File: config.mk
export PLATFORM = ihp-sg13g2
export DESIGN_NAME = lfsr_rand_arbiter
export DESIGN_NICKNAME = d
export VERILOG_FILES = /design/src/rtl/lfsr_pkg.sv /design/src/rtl/lfsr_core.sv /design/src/rtl/lfsr_rand_arbiter.sv
export SDC_FILE = /design/constraint.sdc
export NUM_CORES = 1
export LEC_CHECK = 0
export BUFFER_PORTS_ARGS = -buffer_cell sg13g2_buf_2
export CORE_UTILIZATION = 57
export CTS_BUF_LIST = sg13g2_buf_2
export CTS_CLUSTER_DIAMETER = 200
export CTS_CLUSTER_SIZE = 8
export DETAILED_ROUTE_END_ITERATION = 8
export PLACE_DENSITY = 0.83
export SYNTH_ARGS = -nofsm -noshare
export SYNTH_HDL_FRONTEND = slang
export SYNTH_HIERARCHICAL = 1
export SYNTH_SLANG_ARGS = --single-unit
File: constraint.sdc
create_clock -name Clk -period 1.1 [get_ports Clk]
set_input_delay 0.11 -clock Clk [delete_from_list [all_inputs] [get_ports Clk]]
set_output_delay 0.11 -clock Clk [all_outputs]
set_load 0.005 [all_outputs]
File: src/rtl/lfsr_pkg.sv
// ============================================================================
// Module      : lfsr_pkg
// Description : Shared constants, state encoding and step rule for the
//               LFSR random-number arbiter.
// Revision    : 1.0 - initial release
// ============================================================================
`default_nettype none

package lfsr_pkg;

  localparam int LFSR_W = 9;
  localparam int TAP_HI = 8;
  localparam int TAP_LO = 3;
  localparam logic [LFSR_W-1:0] LFSR_LOCKUP = 9'h1FF;

  typedef enum logic [1:0] {
    WARMUP  = 2'd0,
    IDLE    = 2'd1,
    ADVANCE = 2'd2
  } arb_state_t;

  // One Fibonacci shift. The XNOR feedback would stay stuck at all-ones
  // forever, so that one state uses plain XOR to fall out of it.
  function automatic logic [LFSR_W-1:0] lfsr_step(input logic [LFSR_W-1:0] q);
    logic fb;
    fb = q[TAP_HI] ^ q[TAP_LO];
    if (q != LFSR_LOCKUP) begin
      fb = ~fb;
    end
    return {q[LFSR_W-2:0], fb};
  endfunction

endpackage

`default_nettype wire

File: src/rtl/lfsr_core.sv
// ============================================================================
// Module      : lfsr_core
// Description : 9-bit XNOR Fibonacci LFSR with synchronous load, shift enable
//               and all-ones lockup escape.
//               Optional macro LFSR_FREERUN_EN: shift every cycle, ignoring en.
// Revision    : 1.0 - initial release
// ============================================================================
`default_nettype none

module lfsr_core
  import lfsr_pkg::*;
#(
  parameter logic [LFSR_W-1:0] SEED = 9'h0A5
) (
  input  logic              Clk,
  input  logic              Reset,
  input  logic              en,
  input  logic              load,
  input  logic [LFSR_W-1:0] load_val,
  output logic [LFSR_W-1:0] q
);

  logic shift_en;

`ifdef LFSR_FREERUN_EN
  // Free-running: the shift request is irrelevant, the register always moves.
  assign shift_en = 1'b1 | en;
`else
  assign shift_en = en;
`endif

  // LFSR register: load wins over shifting.
  always_ff @(posedge Clk or posedge Reset) begin
    if (Reset) begin
      q <= SEED;
    end else if (load) begin
      q <= load_val;
    end else if (shift_en) begin
      q <= lfsr_step(q);
    end
  end

endmodule

`default_nettype wire

File: src/rtl/lfsr_rand_arbiter.sv
// ============================================================================
// Module      : lfsr_rand_arbiter
// Description : Shares one LFSR between NUM_REQ requesters. Warm-up after
//               reset/seed, round-robin grant of one value per request, then
//               STEP decorrelation shifts before the next grant.
//               Optional macro LFSR_FREERUN_EN (handled in lfsr_core): LFSR
//               also shifts while idle; grant timing is unchanged.
// Revision    : 1.0 - initial release
// ============================================================================
`default_nettype none

module lfsr_rand_arbiter
  import lfsr_pkg::*;
#(
  parameter int                 NUM_REQ       = 4,
  parameter int                 LFSR_W        = 9,
  parameter logic [LFSR_W-1:0]  SEED          = 9'h0A5,
  parameter int                 WARMUP_CYCLES = 16,
  parameter int                 STEP          = 2
) (
  input  logic               Clk,
  input  logic               Reset,
  input  logic               seed_load,
  input  logic [LFSR_W-1:0]  seed_val,
  input  logic [NUM_REQ-1:0] req,
  output logic [NUM_REQ-1:0] rand_valid,
  output logic [LFSR_W-1:0]  rand_data,
  output logic               busy
);

  localparam int PTR_W   = (NUM_REQ > 1) ? $clog2(NUM_REQ) : 1;
  localparam int CNT_MAX = (WARMUP_CYCLES > STEP) ? WARMUP_CYCLES : STEP;
  localparam int CNT_W   = $clog2(CNT_MAX + 1);

  localparam logic [CNT_W-1:0] LAST_WARM = CNT_W'(WARMUP_CYCLES - 1);
  localparam logic [CNT_W-1:0] LAST_STEP = CNT_W'(STEP - 1);
  localparam logic [PTR_W-1:0] LAST_REQ  = PTR_W'(NUM_REQ - 1);

  arb_state_t         state, state_nxt;
  logic [CNT_W-1:0]   cnt, cnt_nxt;
  logic [PTR_W-1:0]   rr_ptr, rr_ptr_nxt;
  logic [NUM_REQ-1:0] rand_valid_nxt;
  logic [LFSR_W-1:0]  rand_data_nxt;
  logic               lfsr_en;
  logic               lfsr_load;
  logic [LFSR_W-1:0]  lfsr_q;
  logic               win_found;
  logic [PTR_W-1:0]   win_idx;

  // First set request at or above ptr, wrapping. Scanning from the far end
  // lets the nearest hit overwrite the others.
  function automatic logic [PTR_W:0] pick_winner(input logic [NUM_REQ-1:0] r,
                                                 input logic [PTR_W-1:0]   p);
    logic [PTR_W:0] res;
    int             j;
    res = '0;
    for (int i = NUM_REQ - 1; i >= 0; i--) begin
      j = int'(p) + i;
      if (j >= NUM_REQ) begin
        j = j - NUM_REQ;
      end
      if (r[j]) begin
        res = {1'b1, PTR_W'(j)};
      end
    end
    return res;
  endfunction

  assign {win_found, win_idx} = pick_winner(req, rr_ptr);
  assign busy = (state != IDLE);

  lfsr_core #(
    .SEED (SEED)
  ) u_lfsr (
    .Clk      (Clk),
    .Reset    (Reset),
    .en       (lfsr_en),
    .load     (lfsr_load),
    .load_val (seed_val),
    .q        (lfsr_q)
  );

  // Sequencer state and registered grant outputs.
  always_ff @(posedge Clk or posedge Reset) begin
    if (Reset) begin
      state      <= WARMUP;
      cnt        <= '0;
      rr_ptr     <= '0;
      rand_valid <= '0;
      rand_data  <= '0;
    end else begin
      state      <= state_nxt;
      cnt        <= cnt_nxt;
      rr_ptr     <= rr_ptr_nxt;
      rand_valid <= rand_valid_nxt;
      rand_data  <= rand_data_nxt;
    end
  end

  // Next-state, LFSR control and grant decision; a seed load aborts anything.
  always_comb begin
    state_nxt      = state;
    cnt_nxt        = cnt;
    rr_ptr_nxt     = rr_ptr;
    rand_valid_nxt = '0;
    rand_data_nxt  = rand_data;
    lfsr_en        = 1'b0;
    lfsr_load      = 1'b0;
    if (seed_load) begin
      lfsr_load = 1'b1;
      state_nxt = WARMUP;
      cnt_nxt   = '0;
    end else begin
      case (state)
        WARMUP: begin
          lfsr_en = 1'b1;
          if (cnt == LAST_WARM) begin
            state_nxt = IDLE;
            cnt_nxt   = '0;
          end else begin
            cnt_nxt = cnt + 1'b1;
          end
        end
        IDLE: begin
          if (win_found) begin
            rand_data_nxt  = lfsr_q;
            rand_valid_nxt = NUM_REQ'(1) << win_idx;
            rr_ptr_nxt     = (win_idx == LAST_REQ) ? '0 : win_idx + 1'b1;
            state_nxt      = ADVANCE;
            cnt_nxt        = '0;
          end
        end
        ADVANCE: begin
          lfsr_en = 1'b1;
          if (cnt == LAST_STEP) begin
            state_nxt = IDLE;
            cnt_nxt   = '0;
          end else begin
            cnt_nxt = cnt + 1'b1;
          end
        end
        default: begin
          state_nxt = WARMUP;
          cnt_nxt   = '0;
        end
      endcase
    end
  end

endmodule

`default_nettype wire

# [After elaboration in Yosys (flattened, before gate mapping)]
# Index checks and enable logic that the tools add are counted.
[classes] addsub=9 magnitude_cmp=8 eq_ne=10 shift=1 n_mux=40 n_bitwise=3 n_reduce_logical=5
[op_table] operator="$lt 32x4->1 const B" n=4
[op_table] operator="$mux 32" n=4
[op_table] operator="$mux 5" n=4
[op_table] operator="$mux 9" n=2
[op_table] operator="$pmux 5 s3" n=1
[op_table] operator="$mux 1" n=12
[op_table] operator="$mux 3" n=4
[op_table] operator="$mux 4" n=3
[op_table] operator="$sub 3x3->4 const B" n=3
[op_table] operator="$mux 2" n=5
[op_table] operator="$ge 3x3->1 const B" n=3
[op_table] operator="$ne 3x3->1 const B" n=3
[op_table] operator="$ne 9x9->1 const B" n=1
[op_table] operator="$bmux 1 s2" n=4
[op_table] operator="$add 2x2->3 const B" n=2
[op_table] operator="$pmux 2 s3" n=1
[op_table] operator="$reduce_and 3->1" n=2
[op_table] operator="$add 5x1->5 const B" n=1
[op_table] operator="$eq 5x1->1 const B" n=1
[op_table] operator="$eq 5x4->1 const B" n=1
[op_table] operator="$eq 2x2->1 const B" n=2
[op_table] operator="$shl 1x2->4 const A" n=1
[op_table] operator="$sub 2x3->4 const B" n=1
[op_table] operator="$add 2x1->3 const B" n=1
[op_table] operator="9 further kinds" n=10
[totals] register_bits=31

# [Longest topological paths before layout]
# Gate-level depths: netlist of the first run.
[logic_depth] depth_word=14 mapped_depth=7 depth_no_buf=6

# [Hierarchy]
# The synthesis of the first run kept the hierarchy.
[by_module_without_submodules] mod="lfsr_rand_arbiter" instances=1 cells_each=99 area_each_um2=1888.8 seq_area_each_um2=1077.8
[by_module_without_submodules] mod="lfsr_core" instances=1 cells_each=57 area_each_um2=919.9 seq_area_each_um2=440.9

# [Worst setup path after synthesis of the first run]
# OpenSTA, ideal clock, no wires.
[synth_timing] path_kind="register to register" start="register state[1]" end="register rand_data[3]" t_arrival_ps=805 required_time_ps=978 slack_ps=173 stages_incl_launch_ff=5 n_path_buf=1 period_less_slack_ps=927 path_cell_list="dfrbpq_1 -> nand2b_2 -> nor3_2 -> buf_8 -> mux2_1"
[synth_via] elab_chain_len=2
[synth_rtl] item="start, declared" line="lfsr_rand_arbiter.sv:39" text="arb_state_t state, state_nxt;"
[synth_rtl] item="start signal, assigned" line="lfsr_rand_arbiter.sv:92" text="state <= state_nxt;"
[synth_rtl] item="$eq 2x1->1" line="lfsr_rand_arbiter.sv:114" text="case (state)"
[synth_rtl] item="$reduce_and 3->1 (no source line)"
[synth_rtl] item="end signal, assigned" line="lfsr_rand_arbiter.sv:96" text="rand_data <= rand_data_nxt;"
[synth_rtl] item="end, declared" line="lfsr_rand_arbiter.sv:27" text="output logic [LFSR_W-1:0] rand_data,"
# Every way passes these cells.
# A chain may end at the register's enable or synchronous reset.

# [Worst setup path after layout of the first run]
[layout_timing] start="register state[0]" end="register u_lfsr.q[8]"
[layout_via] elab_chain_len=5 word_cells_on_any_way=6 cone_classes="eq/ne: 1; mux: 2; reduce/logical: 3"
[layout_rtl] item="$eq 2x2->1 or $logic_not 2->1 (tied branches)" line="lfsr_rand_arbiter.sv:114"
[layout_rtl] item="$reduce_or 2->1 (no source line) (*)"
[layout_rtl] item="$mux 1 (*)" line="lfsr_rand_arbiter.sv:114"
[layout_rtl] item="$mux 1 (*)" line="lfsr_rand_arbiter.sv:109" text="if (seed_load) begin"
[layout_rtl] item="via lfsr_en" line="lfsr_rand_arbiter.sv:44" text="logic lfsr_en;"
[layout_rtl] item="$reduce_bool 2->1 (no source line) (*)"
[layout_rtl] item="end signal, assigned" line="lfsr_core.sv:37" text="q <= load_val;"
[layout_rtl] item="end signal, assigned" line="lfsr_core.sv:39" text="q <= lfsr_step(q);"
[layout_rtl] item="end, declared" line="lfsr_core.sv:20" text="output logic [LFSR_W-1:0] q"
# The timed path passes the listed nets; every way through them passes the cells marked *.

==> results of run 1 <==
[cells by family after synthesis]
logic type,Yosys count,share of synthesized area [%]
and+or+nand+nor,56,18.9
AOI/OAI and AO/OA,34,11.4
DFF,31,54.1
buffers and inverters,21,6.52
muxes,13,8.59
xor gates and xnor gates,1,0.517
[cell type report]
| cell class | count | share of cell area [%] |
|---|---|---|
| Sequential cell | 31 | 47.2 |
| Inverter | 17 | 3.66 |
| Clock buffer | 9 | 2.54 |
| Multi-Input combinational cell | 104 | 34.4 |
| Clock inverter | 1 | 0.169 |
| Timing Repair Buffer | 43 | 12.1 |
[state kept, by name, indices dropped and copies added (netlist names)]
register and cells:
rr_ptr 2, state 2, rand_valid 4, rand_data 9, cnt 5, u_lfsr/q 9
[routing by layer]
metal   track usage (%)  wire (um)  vias to the layer above
Metal1                -          -                      658
Metal2             20.5       2780                      578
Metal3             8.88       1910                       44
Metal4            0.223        265                        0
Metal5                0          0                        -
[metrics by stage]
step	setup WS (ps)	hold WS, ps	util [%]	instances
5_1_grt	17.6	33.8	68.0	205
4_1_cts	85.3	0.978	67.2	203
6_report	92.5	50.1	68.0	205
2_1_floorplan	173	163	-	156
3_3_place_gp	137	242	65.4	193
3_5_place_dp	81.8	248	65.4	193
[cells in the mapped netlist (2+ instances only)]
master and instances:
dfrbpq_1 31, nand2b_1 4, or3_1 2, nor3_2 2, nand3_1 2, inv_4 2
o21ai_1 19, nand3b_1 2, or4_1 2, and3_1 2, buf_8 2, mux2_1 10
nand2_1 12, nor2_1 11, nor3_1 4, buf_2 2, a22oi_1 2, nor4_1 2
inv_1 13, mux2_2 3, nor2b_1 3, a21oi_1 11, or2_1 4
[tightest hold or removal path: stages]
cell	delay, ps
buf_2	60
nand2_1	40
o21ai_1	40
[power groups by stage]
stage / registers, W / clock network [W] / logic, W
after floorplan: 0.00164 / 0 / 0.000125
after global placement: 0.00165 / 0 / 0.000179
after detailed placement: 0.00165 / 0 / 0.000190
after CTS: 0.00163 / 0.000404 / 0.000191
after global routing: 0.00163 / 0.000450 / 0.000219
final: 0.00163 / 0.000391 / 0.000195
[what timing repair did]
action,in CTS,in global routing
setup endpoints to repair,0,2
setup buffers,0,0
hold endpoints to repair,0,2
hold buffers,0,2
resized for setup,0,1
[worst paths after layout]
kind / depth (start not counted) / endpoint
worst min register to register: 1 / rand_data[1]$_DFFE_PP0P_
worst max register to register: 5 / u_lfsr/q[8]$_DFFE_PP0P_
min in group asynchronous: 2 / u_lfsr/q[7]$_DFFE_PP1P_
max in group asynchronous: 3 / rand_data[1]$_DFFE_PP0P_
worst max-delay path: 5 / u_lfsr/q[8]$_DFFE_PP0P_
worst min-delay path: 3 / u_lfsr/q[1]$_DFFE_PP0P_
==> flow_metrics.tcl, run 1 <==
set metrics [dict create \
    setup-violations-final 0 \
    status "completed" \
    power_frac_seq_pct 73.6 \
    register_area_mm2 0.00152 \
    power.share.combinational_pct 8.8 \
    ys_types 32 \
    clk_latency_ps 220 \
    final_layout_size_suffix_gt1_share_pct 24.9 \
    total_power_w 0.00222 \
    relSlewSlack_pct 89.2 \
    wl_um 4950 \
    clock_path_buffers 2 \
    fin_skew_ps 9.70 \
    fin_setup_tns_ps 0 \
    placementRows 18 \
    leakagePower_nw 113 \
    min_path_type "input port to register" \
    die_h_um 105 \
    ant_nets 0 \
    tapCellCount 0 \
    crit_type "register to register" \
    gp_congestion 0.484 \
    hpwlAfterDp_um 3980 \
    p_sw_w 0.000374 \
    startpoint "state[0]$_DFFE_PP0P_" \
    post-route-min-period_ps 1010 \
    drt_iter0_markers 112 \
    design.die.area_mm2 0.0111 \
    ys_top_cells_by_area "dfrbpq_1 54%, mux2_1 6.5%, o21ai_1 6.1%" \
    crit_path_top_delay_cell "dfrbpq_1" \
    cts.sinks 31 \
    max_cap_violations 0 \
    route.detailed.drc 0 \
    cts_root_buf "buf_2" \
    final_common_cell "buf_2" \
    grt_max_degree 9 \
    grt_pass1_wl_um 8240 \
    internal_power_w 0.00184 \
    p_per_area_mw_per_mm2 689 \
    synth_cells 156 \
    cts_tree "built" \
    gr-total-overflow 0 \
    clkPwrFrac_pct 17.7 \
    fmax_mhz 993 \
    critical_path_arrival_ps 1090 \
    ys.flop_type "dfrbpq_1" \
    die_w_um 105 \
    grt_setup_unrepaired "no" \
    worstPathMaxFanout 8 \
    worstMarginPinSlew_ps 270 \
    multi_input_area_mm2 0.00111 \
    port_buffers 29 \
    synth_area_mm2 0.00281 \
    routed_via_density 6.24 \
    netSwitchingFraction_pct 16.9 \
    final_hold_viol_count 0 \
    start_util_pct 59.3 \
    design_area_mm2 0.00322 \
    antenna_found_initial 0 \
    drv_fanout 0 \
    ys_seq_area_share_pct 54.1 \
    cpPeakStageDelay_ps 220 \
    grtUsageTotal_pct 7.00 \
    cp.required_ps 1180 \
    antennaDiodeCount 0 \
    path_delay_family "buffers and inverters" \
    r2r_slack_ps 90 \
    path_common_cell "o21ai_1" \
    num_vias 1280 \
    finalCritPeriodShare_pct 91.6 \
    slew_viol_final 0 \
    worstPathCellList "or2_1 -> inv_1 -> buf_1 -> o21ai_1 -> o21ai_1" \
    min_from "seed_val[1]" \
    ys_ff_latch 31 \
    coreArea_mm2 0.00474 \
    cts.htree.levels 3 \
    r2r-start "state[0]$_DFFE_PP0P_" \
    yosys_warnings 4 \
    cts_buffers 9 \
    synth_fp_nets 172 \
    grt_pass1_vias 1286 \
    wl_per_cell_um 24.2 \
    synth.largest_area_cell "dfrbpq_1" \
    dr.pass1.iters 4 \
    peakVddDrop_uv 5290 \
    clk_pin_slew_ps 50 \
    crit_path_start_kind "register" \
    syn2layout_area_growth_pct 14.6 \
    io_pins 30 \
    place_area_mm2 0.00310 \
    final_cell_mix "41 x buf_2, 31 x dfrbpq_1, 19 x o21ai_1, 14 x inv_1, 12 x nand2_1" \
    finalNetCount 222 \
    crit_path_end_kind "register" \
    n_fill_cell 229 \
    synth_top_area_share_pct 54.1 \
    cp.buffers_inverters 2 \
    avgSynthCellArea_um2 18.0 \
]
(Power assumes the default switching activity.)
==> run 2: changes to the inputs <==
Settings changed: ABC_AREA from default to 1, CORE_UTILIZATION 57 to 58, GPL_TIMING_DRIVEN from default to 0.
==> run 2 against run 1 <==
  * The flow now finishes with violations (negative setup slack)
  * Wire length rose by 8.5%
  * Clock skew fell by 2.1 ps
  * Setup slack got worse by 200 ps
  * Hold slack improved by 4.7 ps
  * First-iteration DRC count fell by 58%
  * Die area rose by 7.5%
  * Fmax fell by 16%
  * Non-clock buffer count rose by 13
  * Power rose by 82%
  * Cell area rose by 20%
  * Combinational power rose to 8.1 times the previous value
==> flow_metrics.tcl, run 2 <==
set metrics [dict create \
    ant_nets 0 \
    fmax_mhz 831 \
    worstMarginPinSlew_ps 231 \
    top_regs "rand_data: 9 flops, u_lfsr/q: 9 flops, cnt: 5 flops" \
    metal2_length_um 3090 \
    cts_buffers 9 \
    relSlewSlack_pct 90.8 \
    cp.required_ps 1210 \
    coreArea_mm2 0.00527 \
    path_delay_family "simple AND/OR/NAND/NOR gates" \
    violations "negative setup slack" \
    peakVddDrop_uv 11200 \
    avgSynthCellArea_um2 15.2 \
    ys_top_cells_by_area "dfrbpq_1 48%, nand2_1 10%, mux2_1 5.1%" \
    critical_path_arrival_ps 1310 \
    crit_path_end_kind "register" \
    cts_root_buf "buf_2" \
    synth_area_mm2 0.00318 \
    setup_ws_ps -104 \
    ys_ff_latch 31 \
    crit_path_top_delay_cell "dfrbpq_2" \
    crit_path_start_kind "register" \
    hold_depth 3 \
    antennaDiodeCount 0 \
    clock_path_buffers 2 \
    crit_type "register to register" \
    cpPeakStageDelay_ps 200 \
    leakagePower_nw 116 \
    wl_um 5370 \
    ys.flop_type "dfrbpq_1" \
    route.detailed.drc 0 \
    ctsHoldBuffers 0 \
    setup-violations-final 20 \
    drv_fanout 0 \
    dp.cells 247 \
    num_vias 1439 \
    synth_top_area_share_pct 47.7 \
    tapCellCount 0 \
    min_path_type "input port to register" \
    synth.largest_area_cell "dfrbpq_1" \
    drt_iter0_markers 47 \
    clk_latency_ps 240 \
    final_layout_size_suffix_gt1_share_pct 36.6 \
    cp.buffers_inverters 4 \
    gp_congestion 0.486 \
    die_h_um 109 \
    n_fill_cell 228 \
    final_hold_viol_count 0 \
    fin_skew_ps 7.58 \
    max_cap_violations 0 \
    port_buffers 29 \
    synth_cells 210 \
    grt_pass1_vias 1510 \
    grt_max_degree 9 \
    ys_seq_area_share_pct 47.7 \
    fin_cells 273 \
    final_common_cell "buf_2" \
    placementRows 19 \
    syn2layout_area_growth_pct 21.8 \
    worstPathCellList "buf_8 -> buf_16 -> buf_1 -> xor2_1 -> nor2_2 -> nor2_2 -> nand2_1 -> nand2_2 -> nand2_2 -> nand3_1 -> buf_1 -> o21ai_1" \
    post-place-ws_ps -499 \
    route.metal3.wl_um 2220 \
    wl_per_cell_um 19.7 \
    die_w_um 109 \
    routed_via_density 5.27 \
    final_cell_mix "40 x buf_2, 36 x nand2_1, 30 x dfrbpq_1, 26 x inv_1, 24 x nand2_2" \
    antenna_found_initial 0 \
    yosys_warnings 4 \
    design.die.area_mm2 0.0119 \
    grt_setup_unrepaired "yes" \
    cts.htree.levels 3 \
    worstPathMaxFanout 7 \
    synth_fp_nets 226 \
    ys_types 25 \
    io_pins 30 \
    dr.pass1.iters 4 \
    finalNetCount 290 \
    cts.sinks 31 \
    hpwlAfterDp_um 4010 \
    status "finished, violations left" \
    worstSetupPathDepth 12 \
    start_util_pct 60.3 \
    cts_tree "built" \
    synth_common_cells "45 x nand2_1, 31 x dfrbpq_1, 25 x inv_1" \
    slew_viol_final 0 \
    post-route-min-period_ps 1200 \
    dr_wl_metal4_um 67 \
    synth.most_common_cell "nand2_1" \
    finalCritPeriodShare_pct 109 \
    clk_pin_slew_ps 50 \
    grtUsageTotal_pct 6.51 \
    ff2ff_path_depth 12 \
    p_per_area_mw_per_mm2 1040 \
    gr-total-overflow 0 \
    grt_pass1_wl_um 8600 \
]
[run 2: tightest hold or removal path: cells and delay by family]
family / cells / cell delay [ps]
buf+inv: 2 / 90
compound gates: 1 / 70
[run 2: final timing paths]
| kind | startpoint | endpoint | slack, ps |
|---|---|---|---|
| min reg2reg | u_lfsr/q[2]$_DFFE_PP1P_ | u_lfsr/q[3]$_DFFE_PP0P_ | 300 |
| min | seed_val[3] | u_lfsr/q[3]$_DFFE_PP0P_ | 50 |
| max | rr_ptr[0]$_DFFE_PP0P_ | rr_ptr[0]$_DFFE_PP0P_ | -100 |
| max reg2reg | rr_ptr[0]$_DFFE_PP0P_ | rr_ptr[0]$_DFFE_PP0P_ | -100 |
| min in group asynchronous | Reset | u_lfsr/q[7]$_DFFE_PP1P_ | 120 |
| max in group asynchronous | Reset | rand_valid[2]$_DFF_PP0_ | 500 |
[run 2: layer usage]
layer / track usage, % / share of wire [%]
Metal4: 0 / 1.2
Metal5: 0 / 0
Metal2: 17.0 / 57
Metal3: 9.98 / 41
[run 2: where the power goes]
group	total (W)	internal (W)	switching, W
clock network	0.000395	0.000162	0.000233
logic	0.00157	0.000768	0.000797
registers	0.00208	0.00194	0.000144
[run 2: cells by family after synthesis]
logic type / Yosys count / share of synthesized area (%)
AO/OA/AOI/OAI: 23 / 7.18
XOR/XNOR: 2 / 0.912
AND/OR/NAND/NOR: 108 / 29.7
flip-flops: 31 / 47.7
buffers and inverters: 37 / 9.35
multiplexers: 9 / 5.13
[run 2: stage by stage]
stage | area [um2] | TNS, ps | util [%] | total power [W] | hold WS, ps
after floorplan | 3180 | 0 | - | 0.00297 | 171
after global placement | 3450 | -139 | 65.3 | 0.00328 | 273
after detailed placement | 3500 | -6060 | 66.4 | 0.00333 | 292
after CTS | 3750 | -472 | 71.0 | 0.00388 | 43.2
after global routing | 3880 | -2420 | 73.5 | 0.00429 | 24.2
final | 3880 | -626 | 73.5 | 0.00404 | 54.9
[run 2: layout make-up]
| class | count | area (um2) | area share [%] |
|---|---|---|---|
| sequential | 31 | 1520 | 39.2 |
| multi-input combinational | 142 | 1440 | 37.1 |
| timing repair buffer | 53 | 533 | 13.8 |
| inverter | 34 | 205 | 5.29 |
| buffer | 3 | 92.5 | 2.39 |
| clock buffer | 9 | 81.6 | 2.11 |
| clock inverter | 1 | 5.44 | 0.140 |
[run 2: repair_timing]
action	4_1_cts	5_1_grt
pin swaps	4	4
endpoints found under the setup margin	22	22
gates resized for setup	14	15
setup buffers	10	6
endpoints found under the hold margin	0	0
